<file path="config.mk">
export PLATFORM = asap7
export DESIGN_NAME = lfsr_byte_harvester_flat
export DESIGN_NICKNAME = d
export VERILOG_FILES = /design/src/rtl/lfsr_byte_harvester_if.sv /design/src/rtl/lfsr_byte_harvester.sv /design/src/flat_wrapper.sv
export SDC_FILE = /design/constraint.sdc
export NUM_CORES = 1
export LEC_CHECK = 0
export BUFFER_PORTS_ARGS = -buffer_cell BUFx2_ASAP7_75t_R
export CELL_PAD_IN_SITES_DETAIL_PLACEMENT = 0
export CELL_PAD_IN_SITES_GLOBAL_PLACEMENT = 1
export CORE_ASPECT_RATIO = 0.9
export CORE_UTILIZATION = 46
export CORNER = BC
export DETAILED_ROUTE_END_ITERATION = 16
export GPL_TIMING_DRIVEN = 0
export PLACE_DENSITY_LB_ADDON = 0.1
export SYNTH_ARGS = -nofsm -noshare
export SYNTH_HDL_FRONTEND = slang
export SYNTH_SLANG_ARGS = --single-unit
</file>
<file path="constraint.sdc">
# times in ps, capacitances in fF
create_clock -name CLK -period 260 [get_ports CLK]
set_input_delay 52 -clock CLK [delete_from_list [all_inputs] [get_ports CLK]]
set_output_delay 52 -clock CLK [all_outputs]
set_load 10 [all_outputs]
</file>
<file path="src/rtl/lfsr_byte_harvester_if.sv">
// rtl/lfsr_byte_harvester_if.sv - read-side byte stream of the LFSR byte harvester
interface lfsr_byte_harvester_if #(
    parameter int DEPTH = 4
) ();
    localparam int LW = $clog2(DEPTH) + 1;

    logic          RD_VALID;
    logic          RD_READY;
    logic [7:0]    RD_DATA;
    logic [LW-1:0] LEVEL;

    // Harvester side: presents the FIFO head and occupancy, accepts pops.
    modport master (
        output RD_VALID,
        output RD_DATA,
        output LEVEL,
        input  RD_READY
    );

    // Bus glue side: observes the FIFO and issues pops.
    modport slave (
        input  RD_VALID,
        input  RD_DATA,
        input  LEVEL,
        output RD_READY
    );
endinterface

</file>
<file path="src/rtl/lfsr_byte_harvester.sv">
// rtl/lfsr_byte_harvester.sv - drives an XNOR LFSR, packs its output bits into bytes and buffers them
module lfsr_byte_harvester #(
    parameter int                NUM_BITS  = 8,
    parameter int                DEPTH     = 4,
    parameter logic [NUM_BITS:1] INIT_SEED = '0
) (
    input  logic                 CLK,
    input  logic                 RESET,
    input  logic                 RUN_i,
    input  logic                 SEED_REQ_i,
    input  logic [NUM_BITS:1]    SEED_IN_i,
    input  logic [NUM_BITS:1]    LFSR_Q_i,
    output logic                 LFSR_E_o,
    output logic                 LFSR_RESET_o,
    output logic [NUM_BITS:1]    LFSR_SEED_o,
    output logic                 LOCKUP_o,
    lfsr_byte_harvester_if.master rd
);
    localparam int PW = (DEPTH > 1) ? $clog2(DEPTH) : 1;
    localparam int LW = $clog2(DEPTH) + 1;

    typedef enum logic [1:0] {
        ST_LOAD   = 2'd0,
        ST_SETTLE = 2'd1,
        ST_GEN    = 2'd2,
        ST_STUCK  = 2'd3
    } state_t;

    state_t            state_q, state_d;
    logic [NUM_BITS:1] seed_q, seed_d;
    logic              lockup_q, lockup_d;
    // shift_q remembers that the LFSR shifted last cycle, so LFSR_Q[1] now holds a fresh bit.
    logic              shift_q, shift_d;
    logic [2:0]        bitcnt_q, bitcnt_d;
    logic [7:0]        shreg_q, shreg_d;
    logic [PW-1:0]     wptr_q, wptr_d;
    logic [PW-1:0]     rptr_q, rptr_d;
    logic [LW-1:0]     level_q, level_d;
    logic [7:0]        mem_q [DEPTH];

    logic              all_ones;
    logic              completing;
    logic              push_now;
    logic              stall;
    logic              lfsr_e;
    logic              lfsr_load;
    logic              flush;
    logic              capture;
    logic              push;
    logic              pop;
    logic              rd_valid;
    logic [7:0]        push_data;

    // XNOR feedback locks up in the all-ones state, so that state is never shifted.
    assign all_ones   = &LFSR_Q_i;

    // Only the bit that finishes a byte can be held back; partial bytes always progress.
    assign completing = (({1'b0, bitcnt_q} + {3'b000, shift_q}) == 4'd7);
    assign push_now   = shift_q & (bitcnt_q == 3'd7);
    // Pops are ignored here on purpose, so a push can never land on a full FIFO.
    assign stall      = completing &
                        (({1'b0, level_q} + {{LW{1'b0}}, push_now}) >= (LW+1)'(DEPTH));

    // Control FSM: sequencing of seed load, settle, generation and lock-up.
    always_comb begin
        state_d   = state_q;
        seed_d    = seed_q;
        lockup_d  = lockup_q;
        lfsr_e    = 1'b0;
        lfsr_load = 1'b0;
        case (state_q)
            ST_LOAD: begin
                lfsr_load = 1'b1;
                lockup_d  = 1'b0;
                state_d   = ST_SETTLE;
            end
            ST_SETTLE: begin
                if (all_ones) begin
                    lockup_d = 1'b1;
                    state_d  = ST_STUCK;
                end else begin
                    state_d  = ST_GEN;
                end
            end
            ST_GEN: begin
                if (all_ones) begin
                    lockup_d = 1'b1;
                    state_d  = ST_STUCK;
                end else begin
                    lfsr_e   = RUN_i & ~stall;
                end
            end
            ST_STUCK: begin
                state_d = ST_STUCK;
            end
            default: begin
                state_d = ST_LOAD;
            end
        endcase
        // A reseed request wins over everything, including a LOAD already in progress.
        if (SEED_REQ_i) begin
            seed_d  = SEED_IN_i;
            state_d = ST_LOAD;
        end
    end

    assign flush     = (state_q == ST_LOAD);
    assign capture   = shift_q & ~flush;
    // The final bit is taken straight from the LFSR so the byte is pushed in its capture cycle.
    assign push_data = {shreg_q[7:1], LFSR_Q_i[1]};
    assign push      = capture & (bitcnt_q == 3'd7) & ~SEED_REQ_i;
    assign rd_valid  = (level_q != '0) & ~RESET;
    assign pop       = rd_valid & rd.RD_READY & ~flush;

    // Bit packing and FIFO pointer/occupancy next-state.
    always_comb begin
        shift_d  = lfsr_e & ~flush;
        bitcnt_d = bitcnt_q;
        shreg_d  = shreg_q;
        wptr_d   = wptr_q;
        rptr_d   = rptr_q;
        level_d  = level_q;
        if (flush) begin
            bitcnt_d = 3'd0;
            shreg_d  = 8'h00;
            wptr_d   = '0;
            rptr_d   = '0;
            level_d  = '0;
        end else begin
            if (capture) begin
                shreg_d[3'd7 - bitcnt_q] = LFSR_Q_i[1];
                bitcnt_d                 = bitcnt_q + 3'd1;
            end
            if (push) begin
                wptr_d = wptr_q + PW'(1);
            end
            if (pop) begin
                rptr_d = rptr_q + PW'(1);
            end
            case ({push, pop})
                2'b10:   level_d = level_q + LW'(1);
                2'b01:   level_d = level_q - LW'(1);
                default: level_d = level_q;
            endcase
        end
    end

    // State and datapath registers with synchronous reset.
    always_ff @(posedge CLK) begin
        if (RESET) begin
            state_q  <= ST_LOAD;
            seed_q   <= INIT_SEED;
            lockup_q <= 1'b0;
            shift_q  <= 1'b0;
            bitcnt_q <= 3'd0;
            shreg_q  <= 8'h00;
            wptr_q   <= '0;
            rptr_q   <= '0;
            level_q  <= '0;
        end else begin
            state_q  <= state_d;
            seed_q   <= seed_d;
            lockup_q <= lockup_d;
            shift_q  <= shift_d;
            bitcnt_q <= bitcnt_d;
            shreg_q  <= shreg_d;
            wptr_q   <= wptr_d;
            rptr_q   <= rptr_d;
            level_q  <= level_d;
        end
    end

    // FIFO storage; contents need no reset because occupancy gates visibility.
    always_ff @(posedge CLK) begin
        if (!RESET && push) begin
            mem_q[wptr_q] <= push_data;
        end
    end

    // Enable and read-side status are forced quiet while RESET is held.
    assign LFSR_E_o     = lfsr_e & ~RESET;
    assign LFSR_RESET_o = lfsr_load;
    assign LFSR_SEED_o  = seed_q;
    assign LOCKUP_o     = lockup_q;
    assign rd.RD_VALID  = rd_valid;
    assign rd.RD_DATA   = mem_q[rptr_q];
    assign rd.LEVEL     = RESET ? '0 : level_q;
endmodule

</file>
<file path="src/flat_wrapper.sv">
// flat-port wrapper written by rule: the top's interface ports become plain ports
module lfsr_byte_harvester_flat 
#(
    parameter int                NUM_BITS  = 8,
    parameter int                DEPTH     = 4,
    parameter logic [NUM_BITS:1] INIT_SEED = '0
)
  (CLK, RESET, RUN_i, SEED_REQ_i, SEED_IN_i, LFSR_Q_i, LFSR_E_o, LFSR_RESET_o, LFSR_SEED_o, LOCKUP_o, rd_RD_VALID, rd_RD_DATA, rd_LEVEL, rd_RD_READY);
  lfsr_byte_harvester_if #(.DEPTH(DEPTH)) rd_i ();
  input  logic CLK;
  input  logic RESET;
  input  logic RUN_i;
  input  logic SEED_REQ_i;
  input  logic [NUM_BITS:1] SEED_IN_i;
  input  logic [NUM_BITS:1] LFSR_Q_i;
  output logic LFSR_E_o;
  output logic LFSR_RESET_o;
  output logic [NUM_BITS:1] LFSR_SEED_o;
  output logic LOCKUP_o;
  output wire logic [$bits(rd_i.RD_VALID)-1:0] rd_RD_VALID;
  output wire logic [$bits(rd_i.RD_DATA)-1:0] rd_RD_DATA;
  output wire logic [$bits(rd_i.LEVEL)-1:0] rd_LEVEL;
  input wire logic [$bits(rd_i.RD_READY)-1:0] rd_RD_READY;
  assign rd_RD_VALID = rd_i.RD_VALID;
  assign rd_RD_DATA = rd_i.RD_DATA;
  assign rd_LEVEL = rd_i.LEVEL;
  assign rd_i.RD_READY = rd_RD_READY;
  lfsr_byte_harvester #(.NUM_BITS(NUM_BITS), .DEPTH(DEPTH), .INIT_SEED(INIT_SEED)) u_core (.CLK(CLK), .RESET(RESET), .RUN_i(RUN_i), .SEED_REQ_i(SEED_REQ_i), .SEED_IN_i(SEED_IN_i), .LFSR_Q_i(LFSR_Q_i), .LFSR_E_o(LFSR_E_o), .LFSR_RESET_o(LFSR_RESET_o), .LFSR_SEED_o(LFSR_SEED_o), .LOCKUP_o(LOCKUP_o), .rd(rd_i));
endmodule
</file>
### Word level (Yosys, flattened, before mapping)

Memories as Yosys holds them, arrays and structs flattened. A register that Yosys moved wholly into a read port is not among the register bits.
Cells that the tools add are included.

| word-level totals | value |
|---|---|
| word-level logic and storage cells | 74 |
| bits in registers | 30 |
| memories | 1 |
| input bits | 21 |
| output and inout port bits | 23 |
| bits in writable memories | 32 |

| operators by class | value |
|---|---|
| eq/ne operators | 9 |
| multiplexer cells | 17 |
| reductions and logical operators | 12 |
| $lt $le $gt $ge | 3 |
| $add $sub $neg | 8 |
| bitwise gates (word level) | 15 |

Memories:

| memory | words | bits a word | rd ports | clocked after Yosys merged registers in | wr ports | RTL line | RTL |
|---|---|---|---|---|---|---|---|
| u_core.mem_q | 4 | 8 | 1 | 1 | 1 | lfsr_byte_harvester.sv:39 | `logic [7:0] mem_q [DEPTH];` |

Operators with widths:

| operator | count |
|---|---|
| $and 1x1->1 | 11 |
| $add 3x1->4 | 2 |
| $bwmux 8 | 1 |
| $mux 1 | 8 |
| $pmux 2 s4 | 1 |
| $reduce_and 8->1 | 1 |
| $add 3x1->3 const B | 2 |
| $eq 2x2->1 const B | 3 |
| $mux 2 | 3 |
| $pmux 3 s2 | 1 |
| $reduce_or 2->1 | 3 |
| $add 2x1->2 const B | 2 |
| $eq 2x1->1 const B | 2 |
| $eq 4x3->1 const B | 1 |
| $ge 4x3->1 const B | 1 |
| $lt 3x4->1 const B | 1 |
| $ne 2x1->1 const B | 2 |
| $not 1->1 | 4 |
| $reduce_bool 2->1 | 2 |
| $demux 1 s3 | 1 |
| $eq 3x3->1 const B | 1 |
| $ge 3x1->1 const B | 1 |
| $mux 3 | 1 |
| $reduce_bool 3->1 | 1 |
| 7 further kinds | 8 |

### Depth between registers and ports, before layout

Gate-level depths: netlist of run 1.

| depth | value |
|---|---|
| depth in word-level cells | 10 |
| gate-level depth with buffers | 8 |
| mapped depth without buffers | 5 |

### Least setup slack after synthesis of run 1

Ideal clock, no wire load.

| timing path | value |
|---|---|
| path kind | input to output |
| start point | input port RESET |
| end point | output port LFSR_E_o |
| arrival | 164.8 ps |
| required time | 208.0 ps |
| slack | 43.2 ps |
| stages | 4 |
| path buffers | 1 |
| path through | BUFx2 > INVx1 > AND4x1 > AND3x1 |

| on the way | value |
|---|---|
| longest elaborated chain between the ends | 2 |

Ends and longest elaborated chain:

| element | RTL line | RTL |
|---|---|---|
| from (decl) | flat_wrapper.sv:11 | `input logic RESET;` |
| $not 1->1 | lfsr_byte_harvester.sv:181 | `assign LFSR_E_o = lfsr_e & ~RESET;` |
| $and 1x1->1 | lfsr_byte_harvester.sv:181 |  |
| to (decl) | flat_wrapper.sv:16 | `output logic LFSR_E_o;` |

No other way between the ends.

==> results by group, run 1 <==
Layout
  – Final instance area: 50.1 um^2
  – # fillers: 515
  – Commonest non-fill, non-tap cell in the layout: DFFHQNx1
  – Number of diodes: 0
  – Most frequent cells in the layout: 62 x DFFHQNx1, 61 x BUFx2, 45 x INVx1
  – Core Util, Final: between 50% and 60%
  – Layout area overhead: 16.3%
  – Share of layout cells above drive strength 1: slightly below 40%
  – Final #Nets: 415

Floorplanning
  – Core area: 90.5 um^2
  – Starting Density: 47.6%
  – Die Span X: 12.2 um
  – Die Span Y: 11.2 um
  – Die area: around 140 um^2
  – Std-Cell Rows: 33
  – # IOs: 44

Yosys
  – Compound-Gate Fraction of Synth Area: 20.2%
  – Syn avg cell area: 0.127 um^2
  – Adder and majority gate portion of the synthesized area: 0%
  – Simple-Gate Fraction of Synth Area: 26.2%
  – Synthesized area: approximately 43 um^2
  – FF+latch count, synth: 63
  – Synth top area share: 42.6%
  – Largest cells by area after synthesis: DFFHQNx1 43%, NAND2x1 8.9%, OA211x2 5.7%, OA21x2 5.7%, INVx1 4.7%
  – Synth Instances: ~340
  – Largest area contributor in the netlist: DFFHQNx1
  – Synthesis Warnings: 1
  – Register area share after synthesis: between 40% and 50%
  – Yosys cell types: 26
  – Mapped Nets: 360
  – Main combinational cell family by area after synthesis: simple AND/OR/NAND/NOR gates
  – Xor and xnor fraction of the mapped netlist area: 2.27%

Detailed routing
  – 1st-iter DRT viols: 44
  – M4 WL post-DR: 58 um
  – Vias/cell: 6.20
  – DRC Markers: 0
  – M2 WL: 328 um
  – Top Layer Used: M5
  – Avg WL per Cell: roughly 1.7 um
  – WL M3: ~360 um
  – Routed Antenna Nets: 0
  – DR vias: 2878
  – Post-Route WL: 769 um
  – First-pass iteration count of the detailed router: 2

Global route
  – Largest net degree at the start of global routing: 11
  – GRT Resource Usage Total: under 10%
  – Vias in the first global route: 2777
  – Grt total ovfl: 0
  – First-pass GRT wire length: 1.27 mm

STA
  – Max Freq: roughly 4000 MHz
  – Max-slew headroom: between 80% and 90%
  – Fin. Hold Viols: 0
  – Worst Tran Pin Value: 44.2 ps
  – Clk_skew: approximately 3.8 ps
  – Period utilisation layout: between 90% and 100%
  – RSZ-0062 raised after global routing: no
  – Fin crit period: 250 ps
  – Final worst setup slack: 9.79 ps
  – Final Max Tran Viols: 0
  – Setup_tns: 0 ps
  – Setup-failing EPs final: 0

CTS
  – Clock root buffer master: BUFx2
  – TritonCTS buffer count: 9
  – CTS tree: done
  – Clock Pin Slew Worst Setup and Hold Paths: 24 ps
  – Sink Count: 63
  – H-tree depth: 3
  – Clock latency on the worst-skew pair: 45 ps
  – CTS Hold Buffers Added: 0
  – Max Buffers Root-to-Sink: 2

Power
  – Pleak: 0.0358 uW
  – Total power: 712 uW
  – PD cells: 14200 mW/mm^2
  – Switch share: between 20% and 30%
  – Clk pwr share: 41.0%
  – Logic pwr share: under 10%
  – Switching power: between 150 and 200 uW
  – Internal: 546 uW
  – Share of power burned in registers: 52.0%
  – VDD IR max: 4580 uV

Run
  – Max Cap Viol: 0

Hold path
  – Min-delay worst type: in -> reg

Placement
  – Placement-stage cell area: between 40 and 50 um^2
  – Gp weighted congestion: 0.518
  – Port bufs: between 40 and 50
  – Pre-CTS setup slack: 11.8 ps
  – DP HPWL: 541 um

Setup path
  – Worst endpoint data arrival time: 198 ps
  – Worst-path fanout max: 10
  – CP Launch Type: flip-flop
  – Crit Path Category: reg -> out
  – Crit. End Element: output pin
  – Worst Path Required: 208 ps

Status
  – Status: finished clean
## layer usage
| layer | GRT usage, % | vias up |
|---|---|---|
| M1 | - | 1222 |
| M2 | 16.2 | 1517 |
| M3 | 13.9 | 110 |
| M4 | 3.30 | 29 |
| M5 | 2.70 | 0 |
| M6 | 0 | 0 |
| M7 | 0 | - |
## power groups by stage
| stage | combinational [uW] | sequential [uW] | clock [uW] |
|---|---|---|---|
| after floorplan | 35.5 | 385 | 0 |
| after global placement | 50.3 | 385 | 0 |
| after detailed placement | 50.4 | 385 | 0 |
| after CTS | 50.6 | 370 | 296 |
| after global routing | 52.2 | 370 | 308 |
| final | 50.2 | 370 | 292 |
## stage by stage
step | hold WS (ps) | cells
final | 27.2 | 464
after global routing | 22.4 | 464
after CTS | 25.1 | 463
after detailed placement | 37.6 | 448
after global placement | 37.3 | 448
after floorplan | 36.5 | 339
## cells in the mapped netlist (all sizes together)
cell	instances
AND5	1
NAND3	1
AND3	13
NAND2	44
AND2	16
XOR2	1
OA21	24
OAI21	5
OA211	21
BUF	19
OR5	4
INV	46
NOR2	18
OR2	6
AND4	7
AO21	17
DFFHQN	63
AOI21	13
OR3	14
XNOR2	5
AO211	1
## cells by family (layout without fill, tap and decap cells)
logic type,count (synthesis),in the layout
flip-flops,63,63
XOR/XNOR,6,6
buffers and inverters,65,124
AND/OR/NAND/NOR,124,124
AO/OA/AOI/OAI,81,81
## sequential cells by signal (all words and copies together) (netlist names), named ones only
name	cells
u_core.bitcnt_q	3
u_core.LOCKUP_o	1
u_core.level_q	3
u_core.state_q	2
u_core.shreg_q	7
u_core.shift_q	1
u_core.LFSR_SEED_o	8
u_core.wptr_q	2
u_core.mem_q	32
u_core.rptr_q	2
## final cells by class
class / count / area (um^2) / area share (%)
Tap cell: 66 / 1.92 / 3.84
Buffer: 19 / 1.81 / 3.61
Clock inverter: 1 / 0.0729 / 0.145
Timing Repair Buffer: 44 / 3.24 / 6.46
Inverter: 46 / 2.03 / 4.04
Clock buffer: 14 / 1.71 / 3.40
Multi-Input combinational cell: 211 / 21.0 / 41.8
Sequential cell: 63 / 18.4 / 36.7
## what timing repair did
item	in CTS	in global routing
resized for setup	2	5
setup buffers	0	1
gates cloned	0	0
setup endpoints to repair	8	8
hold endpoints to repair	0	0
## critical path, cell delays in order (launching register included)
cell and delay, ps:
DFFHQNx2 53, BUFx2 29, OA211x2 28, AO21x1 16, BUFx2 25
## path summary, 6_finish.rpt
| kind | from | endpoint | slack, ps | cells after the start |
|---|---|---|---|---|
| max reg2reg | u_core.state_q[0] | u_core.mem_q[0][4] | 52 | 7 |
| max | flip-flop | rd_RD_DATA[3] | 10 | 4 |
| min reg2reg | u_core.mem_q[1][4] | u_core.mem_q[1][4] | 38 | 1 |
| min | RUN_i | u_core.shift_q | 27 | 3 |
Note: power is estimated with default switching activity, not from simulation.
==> inputs of run 2 (changes only) <==
--- a/config.mk
+++ b/config.mk
@@ -11,9 +11,12 @@
 export CORE_ASPECT_RATIO = 0.9
 export CORE_UTILIZATION = 46
 export CORNER = BC
+export CTS_CLUSTER_DIAMETER = 40
 export DETAILED_ROUTE_END_ITERATION = 16
 export GPL_TIMING_DRIVEN = 0
 export PLACE_DENSITY_LB_ADDON = 0.1
+export RECOVER_POWER = 100
+export SLEW_MARGIN = 15
 export SYNTH_ARGS = -nofsm -noshare
 export SYNTH_HDL_FRONTEND = slang
 export SYNTH_SLANG_ARGS = --single-unit
==> results by group, run 2 (same netlist as run 1, synthesis figures left out) <==
Setup path
  – Worst Path Required: 208 ps (about the same)
  – CP delay by family, top: flip-flops (was buffers and inverters)
  – Worst endpoint data arrival time: 198 ps (about the same)
  – Worst path max stage delay: 52 ps (was 53 ps)
  – Critical-path top delay cell: DFFHQNx2 (unchanged)
  – Buffers and inverters on the worst path: 2 (unchanged)
  – Crit-path cells: BUFx4f, NAND2x1, OA211x2, AO21x1, BUFx2 (was BUFx2, OA211x2, AO21x1, BUFx2)
  – Worst-path fanout max: 10 (unchanged)
  – Crit Path Category: reg -> out (unchanged)
  – Crit. End Element: output pin (unchanged)
  – CP Launch Type: flip-flop (unchanged)

STA
  – Final Max Tran Viols: 0 (unchanged)
  – Period utilisation layout: 96.3% (was 96.2%)
  – RSZ-0062 raised after global routing: no (unchanged)
  – Max-slew headroom: 86.4% (was 86.2%)
  – Fin crit period: 250 ps (about the same)
  – Clk_skew: 3.79 ps (was 3.81 ps)
  – Max Freq: 3990 MHz (was 4000 MHz)
  – Worst Tran Pin Value: 43.5 ps (was 44.2 ps)
  – Setup-failing EPs final: 0 (unchanged)
  – Fin. Hold Viols: 0 (unchanged)
  – Setup_tns: 0 ps (unchanged)

Power
  – Share of power burned in registers: 52.0% (about the same)
  – Logic pwr share: 7.1% (about the same)
  – Switching power: 166 uW (about the same)
  – Internal: 546 uW (about the same)
  – VDD IR max: 4650 uV (was 4580 uV)
  – Clk pwr share: 41.0% (about the same)
  – PD cells: 14300 mW/mm^2 (was 14200 mW/mm^2)
  – Pleak: 0.0351 uW (was 0.0358 uW)
  – Total power: 712 uW (about the same)
  – Switch share: 23.3% (about the same)

Detailed routing
  – Vias/cell: 6.24 (was 6.20)
  – Avg WL per Cell: 1.66 um (unchanged)
  – DRC Markers: 0 (unchanged)
  – 1st-iter DRT viols: 51 (was 44)
  – First-pass iteration count of the detailed router: 3 (was 2)
  – Post-Route WL: 769 um (unchanged)
  – DR vias: 2894 (was 2878)
  – Routed Antenna Nets: 0 (unchanged)

Layout
  – Top reg by flops: u_core.mem_q (unchanged)
  – Commonest non-fill, non-tap cell in the layout: BUFx2 (was DFFHQNx1)
  – Final instance area: 49.8 um^2 (was 50.1 um^2)
  – Core Util, Final: 55.1% (was 55.4%)
  – Number of diodes: 0 (unchanged)
  – Final #Nets: 415 (unchanged)
  – Layout area overhead: 15.7% (was 16.3%)
  – Share of layout cells above drive strength 1: 38.7% (unchanged)
  – Largest register FFs: 32 (unchanged)
  – Most frequent cells in the layout: 68 x BUFx2, 62 x DFFHQNx1, 45 x INVx1 (was 62 x DFFHQNx1, 61 x BUFx2, 45 x INVx1)

Hold path
  – Min-delay worst type: in -> reg (unchanged)

Floorplanning
  – Die Span X: 12.2 um (unchanged)
  – Die Span Y: 11.2 um (unchanged)
  – Std-Cell Rows: 33 (unchanged)
  – # IOs: 44 (unchanged)
  – Core area: 90.5 um^2 (unchanged)
  – Starting Density: 47.6% (unchanged)
  – Die area: 136 um^2 (unchanged)

Placement
  – Placement-stage cell area: 48.1 um^2 (unchanged)
  – Port bufs: 43 (unchanged)
  – Gp weighted congestion: 0.518 (unchanged)
  – DP HPWL: 541 um (unchanged)

Status
  – Status: finished clean (unchanged)

Global route
  – Grt total ovfl: 0 (unchanged)
  – Vias in the first global route: 2777 (unchanged)
  – GRT Resource Usage Total: 7.35% (unchanged)
  – Largest net degree at the start of global routing: 11 (unchanged)
  – First-pass GRT wire length: 1.27 mm (unchanged)

CTS
  – CTS tree: done (unchanged)
  – Max Buffers Root-to-Sink: 2 (unchanged)
  – TritonCTS buffer count: 9 (unchanged)
  – Clock latency on the worst-skew pair: 45 ps (about the same)
  – CTS Hold Buffers Added: 0 (unchanged)
  – H-tree depth: 3 (unchanged)
  – Clock root buffer master: BUFx2 (unchanged)
  – Sink Count: 63 (unchanged)
  – Clock Pin Slew Worst Setup and Hold Paths: 24 ps (about the same)

Run
  – Max Cap Viol: 0 (unchanged)
run 2: path summary, 6_finish.rpt:
check                                        start                 end  slack (ps)  depth (start not counted)
worst max-delay path                     flip-flop       rd_RD_DATA[4]          10                          5
worst min-delay path                         RUN_i      u_core.shift_q          27                          3
worst max register to register   u_core.state_q[0]  u_core.mem_q[0][4]          41                          7
worst min register to register  u_core.mem_q[1][4]  u_core.mem_q[1][4]          38                          1
run 2: power groups by stage:
stage / registers [uW] / clock network, uW / logic (uW)
2_1_floorplan: 385 / 0 / 35.5
3_3_place_gp: 385 / 0 / 50.3
3_5_place_dp: 385 / 0 / 50.4
4_1_cts: 370 / 296 / 50.6
5_1_grt: 370 / 308 / 52.2
6_report: 370 / 292 / 50.2
run 2: worst min-delay path, stage by stage:
cell	delay, ps
BUFx2	10
AND4x1	12
AND3x1	11
run 2: metrics by stage:
step | worst slack (ps) | hold WS, ps | cells
after floorplan | 43.2 | 36.5 | 339
final | 9.61 | 27.3 | 464
after global placement | 11.9 | 37.3 | 448
after global routing | 1.47 | 22.4 | 464
after CTS | 1.26 | 25.1 | 463
after detailed placement | 11.8 | 37.6 | 448
run 2: metal layers:
layer / vias to the layer above / GRT usage (%) / wire (um)
M1: 1222 / - / -
M2: 1525 / 16.2 / 329
M3: 118 / 13.9 / 356
M4: 29 / 3.30 / 57
M5: 0 / 2.70 / 26
M6: 0 / 0 / 0
M7: - / 0 / 0
run 2: cell type report:
class	instances	area, um^2
Fill cell	523	40.6
Multi-Input combinational cell	211	21.0
Sequential cell	63	18.4
Timing Repair Buffer	44	3.24
Inverter	46	2.03
Tap cell	66	1.92
Clock buffer	14	1.71
Buffer	19	1.53
Clock inverter	1	0.0729
run 2: timing repair:
action                                  4_1_cts  5_1_grt
pin swaps                                     0        0
endpoints found under the setup margin        8        8
setup buffers                                 0        1
resized for setup                             2        5
gates cloned                                  0        0
==> inputs of run 3 (changes only) <==
--- a/config.mk
+++ b/config.mk
@@ -14,7 +14,7 @@
 export CTS_CLUSTER_DIAMETER = 40
 export DETAILED_ROUTE_END_ITERATION = 16
 export GPL_TIMING_DRIVEN = 0
-export PLACE_DENSITY_LB_ADDON = 0.1
+export PLACE_DENSITY = 0.86
 export RECOVER_POWER = 100
 export SLEW_MARGIN = 15
 export SYNTH_ARGS = -nofsm -noshare
==> results by group, run 3 (same netlist as run 1, synthesis figures left out) <==
Status
  – Status: finished clean (unchanged)

STA
  – Fin. Hold Viols: 0 (unchanged)
  – Max-slew headroom: 86.3% (was 86.4%)
  – Setup-failing EPs final: 0 (unchanged)
  – Max Freq: 3980 MHz (was 3990 MHz)
  – Fin crit period: 251 ps (was 250 ps)
  – RSZ-0062 raised after global routing: no (unchanged)
  – Final Max Tran Viols: 0 (unchanged)
  – Setup_tns: 0 ps (unchanged)
  – Worst Tran Pin Value: 43.9 ps (was 43.5 ps)
  – Clk_skew: 3.57 ps (was 3.79 ps)
  – Period utilisation layout: 96.7% (was 96.3%)

CTS
  – TritonCTS buffer count: 9 (unchanged)
  – Clock root buffer master: BUFx2 (unchanged)
  – Sink Count: 63 (unchanged)
  – H-tree depth: 3 (unchanged)
  – Clock Pin Slew Worst Setup and Hold Paths: 25 ps (was 24 ps)
  – Clock latency on the worst-skew pair: 46 ps (was 45 ps)
  – Max Buffers Root-to-Sink: 2 (unchanged)
  – CTS tree: done (unchanged)
  – Total setup buffers inserted after CTS: 0 (unchanged)

Global route
  – Largest net degree at the start of global routing: 12 (was 11)
  – Vias in the first global route: 2801 (was 2777)
  – GRT Resource Usage Total: 7.34% (was 7.35%)
  – Grt total ovfl: 0 (unchanged)
  – First-pass GRT wire length: 1.29 mm (was 1.27 mm)

Setup path
  – Crit. End Element: output pin (unchanged)
  – Crit-path cells: BUFx2, OA211x2, AO21x1, BUFx2 (was BUFx4f, NAND2x1, OA211x2, AO21x1, BUFx2)
  – Reg2reg end: u_core.mem_q[0][5] (was u_core.mem_q[0][4])
  – Worst endpoint data arrival time: 199 ps (was 198 ps)
  – WP depth: 4 (was 5)
  – Buffers and inverters on the worst path: 2 (unchanged)
  – Worst-path fanout max: 10 (unchanged)
  – Worst path max stage delay: 54 ps (was 52 ps)
  – CP delay by family, top: buffers and inverters (was flip-flops)
  – Worst Path Required: 208 ps (about the same)
  – Crit Path Category: reg -> out (unchanged)
  – CP Launch Type: flip-flop (unchanged)
  – Reg-to-reg slack, setup: 44 ps (was 41 ps)
  – Reg2Reg Depth: 7 (unchanged)
  – End of the critical path: rd_RD_DATA[3] (was rd_RD_DATA[4])
  – Crit path top cell by count: BUFx2
  – Critical-path top delay cell: DFFHQNx2 (unchanged)
  – R2R Path Start: u_core.state_q[0] (unchanged)

Placement
  – Port bufs: 43 (unchanged)
  – DP HPWL: 547 um (was 541 um)
  – Gp weighted congestion: 0.517 (was 0.518)

Detailed routing
  – DRC Markers: 0 (unchanged)
  – First-pass iteration count of the detailed router: 3 (unchanged)
  – Vias/cell: 6.33 (was 6.24)
  – Post-Route WL: 777 um (was 769 um)
  – DR vias: 2937 (was 2894)
  – 1st-iter DRT viols: 71 (was 51)
  – Avg WL per Cell: 1.67 um (was 1.66 um)
  – Routed Antenna Nets: 0 (unchanged)

Power
  – Share of power burned in registers: 48.8% (was 52.0%)
  – Switching power: 176 uW (was 166 uW)
  – Switch share: 23.2% (was 23.3%)
  – Clk pwr share: 44.6% (was 41.0%)
  – Total power: 759 uW (was 712 uW)
  – VDD IR max: 4700 uV (was 4650 uV)
  – Logic pwr share: 6.6% (was 7.1%)
  – PD cells: 15100 mW/mm^2 (was 14300 mW/mm^2)
  – Pleak: 0.0352 uW (was 0.0351 uW)
  – Internal: 582 uW (was 546 uW)

Floorplanning
  – Die area: 136 um^2 (unchanged)
  – Starting Density: 47.6% (unchanged)
  – # IOs: 44 (unchanged)
  – Die Span Y: 11.2 um (unchanged)
  – Core area: 90.5 um^2 (unchanged)
  – Die Span X: 12.2 um (unchanged)
  – Std-Cell Rows: 33 (unchanged)

Layout
  – Final #Nets: 414 (was 415)
  – Largest register FFs: 32 (unchanged)
  – Most frequent cells in the layout: 67 x BUFx2, 62 x DFFHQNx1, 45 x INVx1 (was 68 x BUFx2, 62 x DFFHQNx1, 45 x INVx1)
  – Commonest non-fill, non-tap cell in the layout: BUFx2 (unchanged)
  – Share of layout cells above drive strength 1: 38.7% (unchanged)
  – Layout area overhead: 16.3% (was 15.7%)
  – Top reg by flops: u_core.mem_q (unchanged)
  – Number of diodes: 0 (unchanged)

Hold path
  – Min-delay worst type: in -> reg (unchanged)
  – Hold_sp: RUN_i (unchanged)

Run
  – Max Cap Viol: 0 (unchanged)
## run 3: worst min path at each step
stage                                    end  slack [ps]  cells after the start
after floorplan           u_core.mem_q[2][1]          37                      1
after global placement    u_core.mem_q[2][3]          37                      1
after detailed placement  u_core.mem_q[2][4]          38                      1
after CTS                     u_core.shift_q          25                      3
after global routing          u_core.shift_q          24                      3
final                         u_core.shift_q          27                      3
## run 3: through the flow
stage / area [um^2] / std cells / worst slack (ps) / util, % / hold slack (ps)
2_1_floorplan: 43.1 / 339 / 43.2 / - / 36.5
3_3_place_gp: 48.1 / 448 / 14.2 / 53.2 / 37.3
3_5_place_dp: 48.1 / 448 / 14.2 / 53.2 / 37.6
4_1_cts: 50.3 / 464 / 3.31 / 55.6 / 24.8
5_1_grt: 50.1 / 464 / 1.54 / 55.4 / 24.5
6_report: 50.1 / 464 / 8.61 / 55.4 / 26.5
## run 3: layer usage
layer / wire length, um / vias up / track usage [%] / part of all wire (%)
M1: - / 1222 / - / -
M2: 330 / 1581 / 16.5 / 42
M3: 369 / 108 / 14.1 / 47
M4: 60 / 26 / 3.65 / 7.7
M5: 16 / 0 / 1.60 / 2.1
M6: 0 / 0 / 0 / 0
M7: 0 / - / 0 / 0
## run 3: repair_timing
action                     4_1_cts  5_1_grt
pin swaps                        0        0
gates resized for setup          2        4
hold endpoints to repair         0        0
hold buffers                     0        0
setup endpoints to repair        8        8
## run 3: final cells by class
cell class                 instances  area (um^2)
buffer                            19         1.53
clock buffer                      14         2.00
sequential                        63         18.4
timing repair buffer              43         3.13
fill                             512         40.3
multi-input combinational        211         21.0
inverter                          46         2.03
tap                               66         1.92
clock inverter                     2        0.146
## run 3: power by group through the flow
stage	combinational, uW	sequential [uW]	clock, uW
final	50.2	370	338
after global routing	52.3	370	352
after CTS	50.4	370	341
after detailed placement	50.2	385	0
after global placement	49.9	385	0
after floorplan	35.5	385	0
## run 3: worst min-delay path, delay by kind of cell
family / cells / cell delay [ps]
simple gates: 2 / 23
buf+inv: 1 / 10
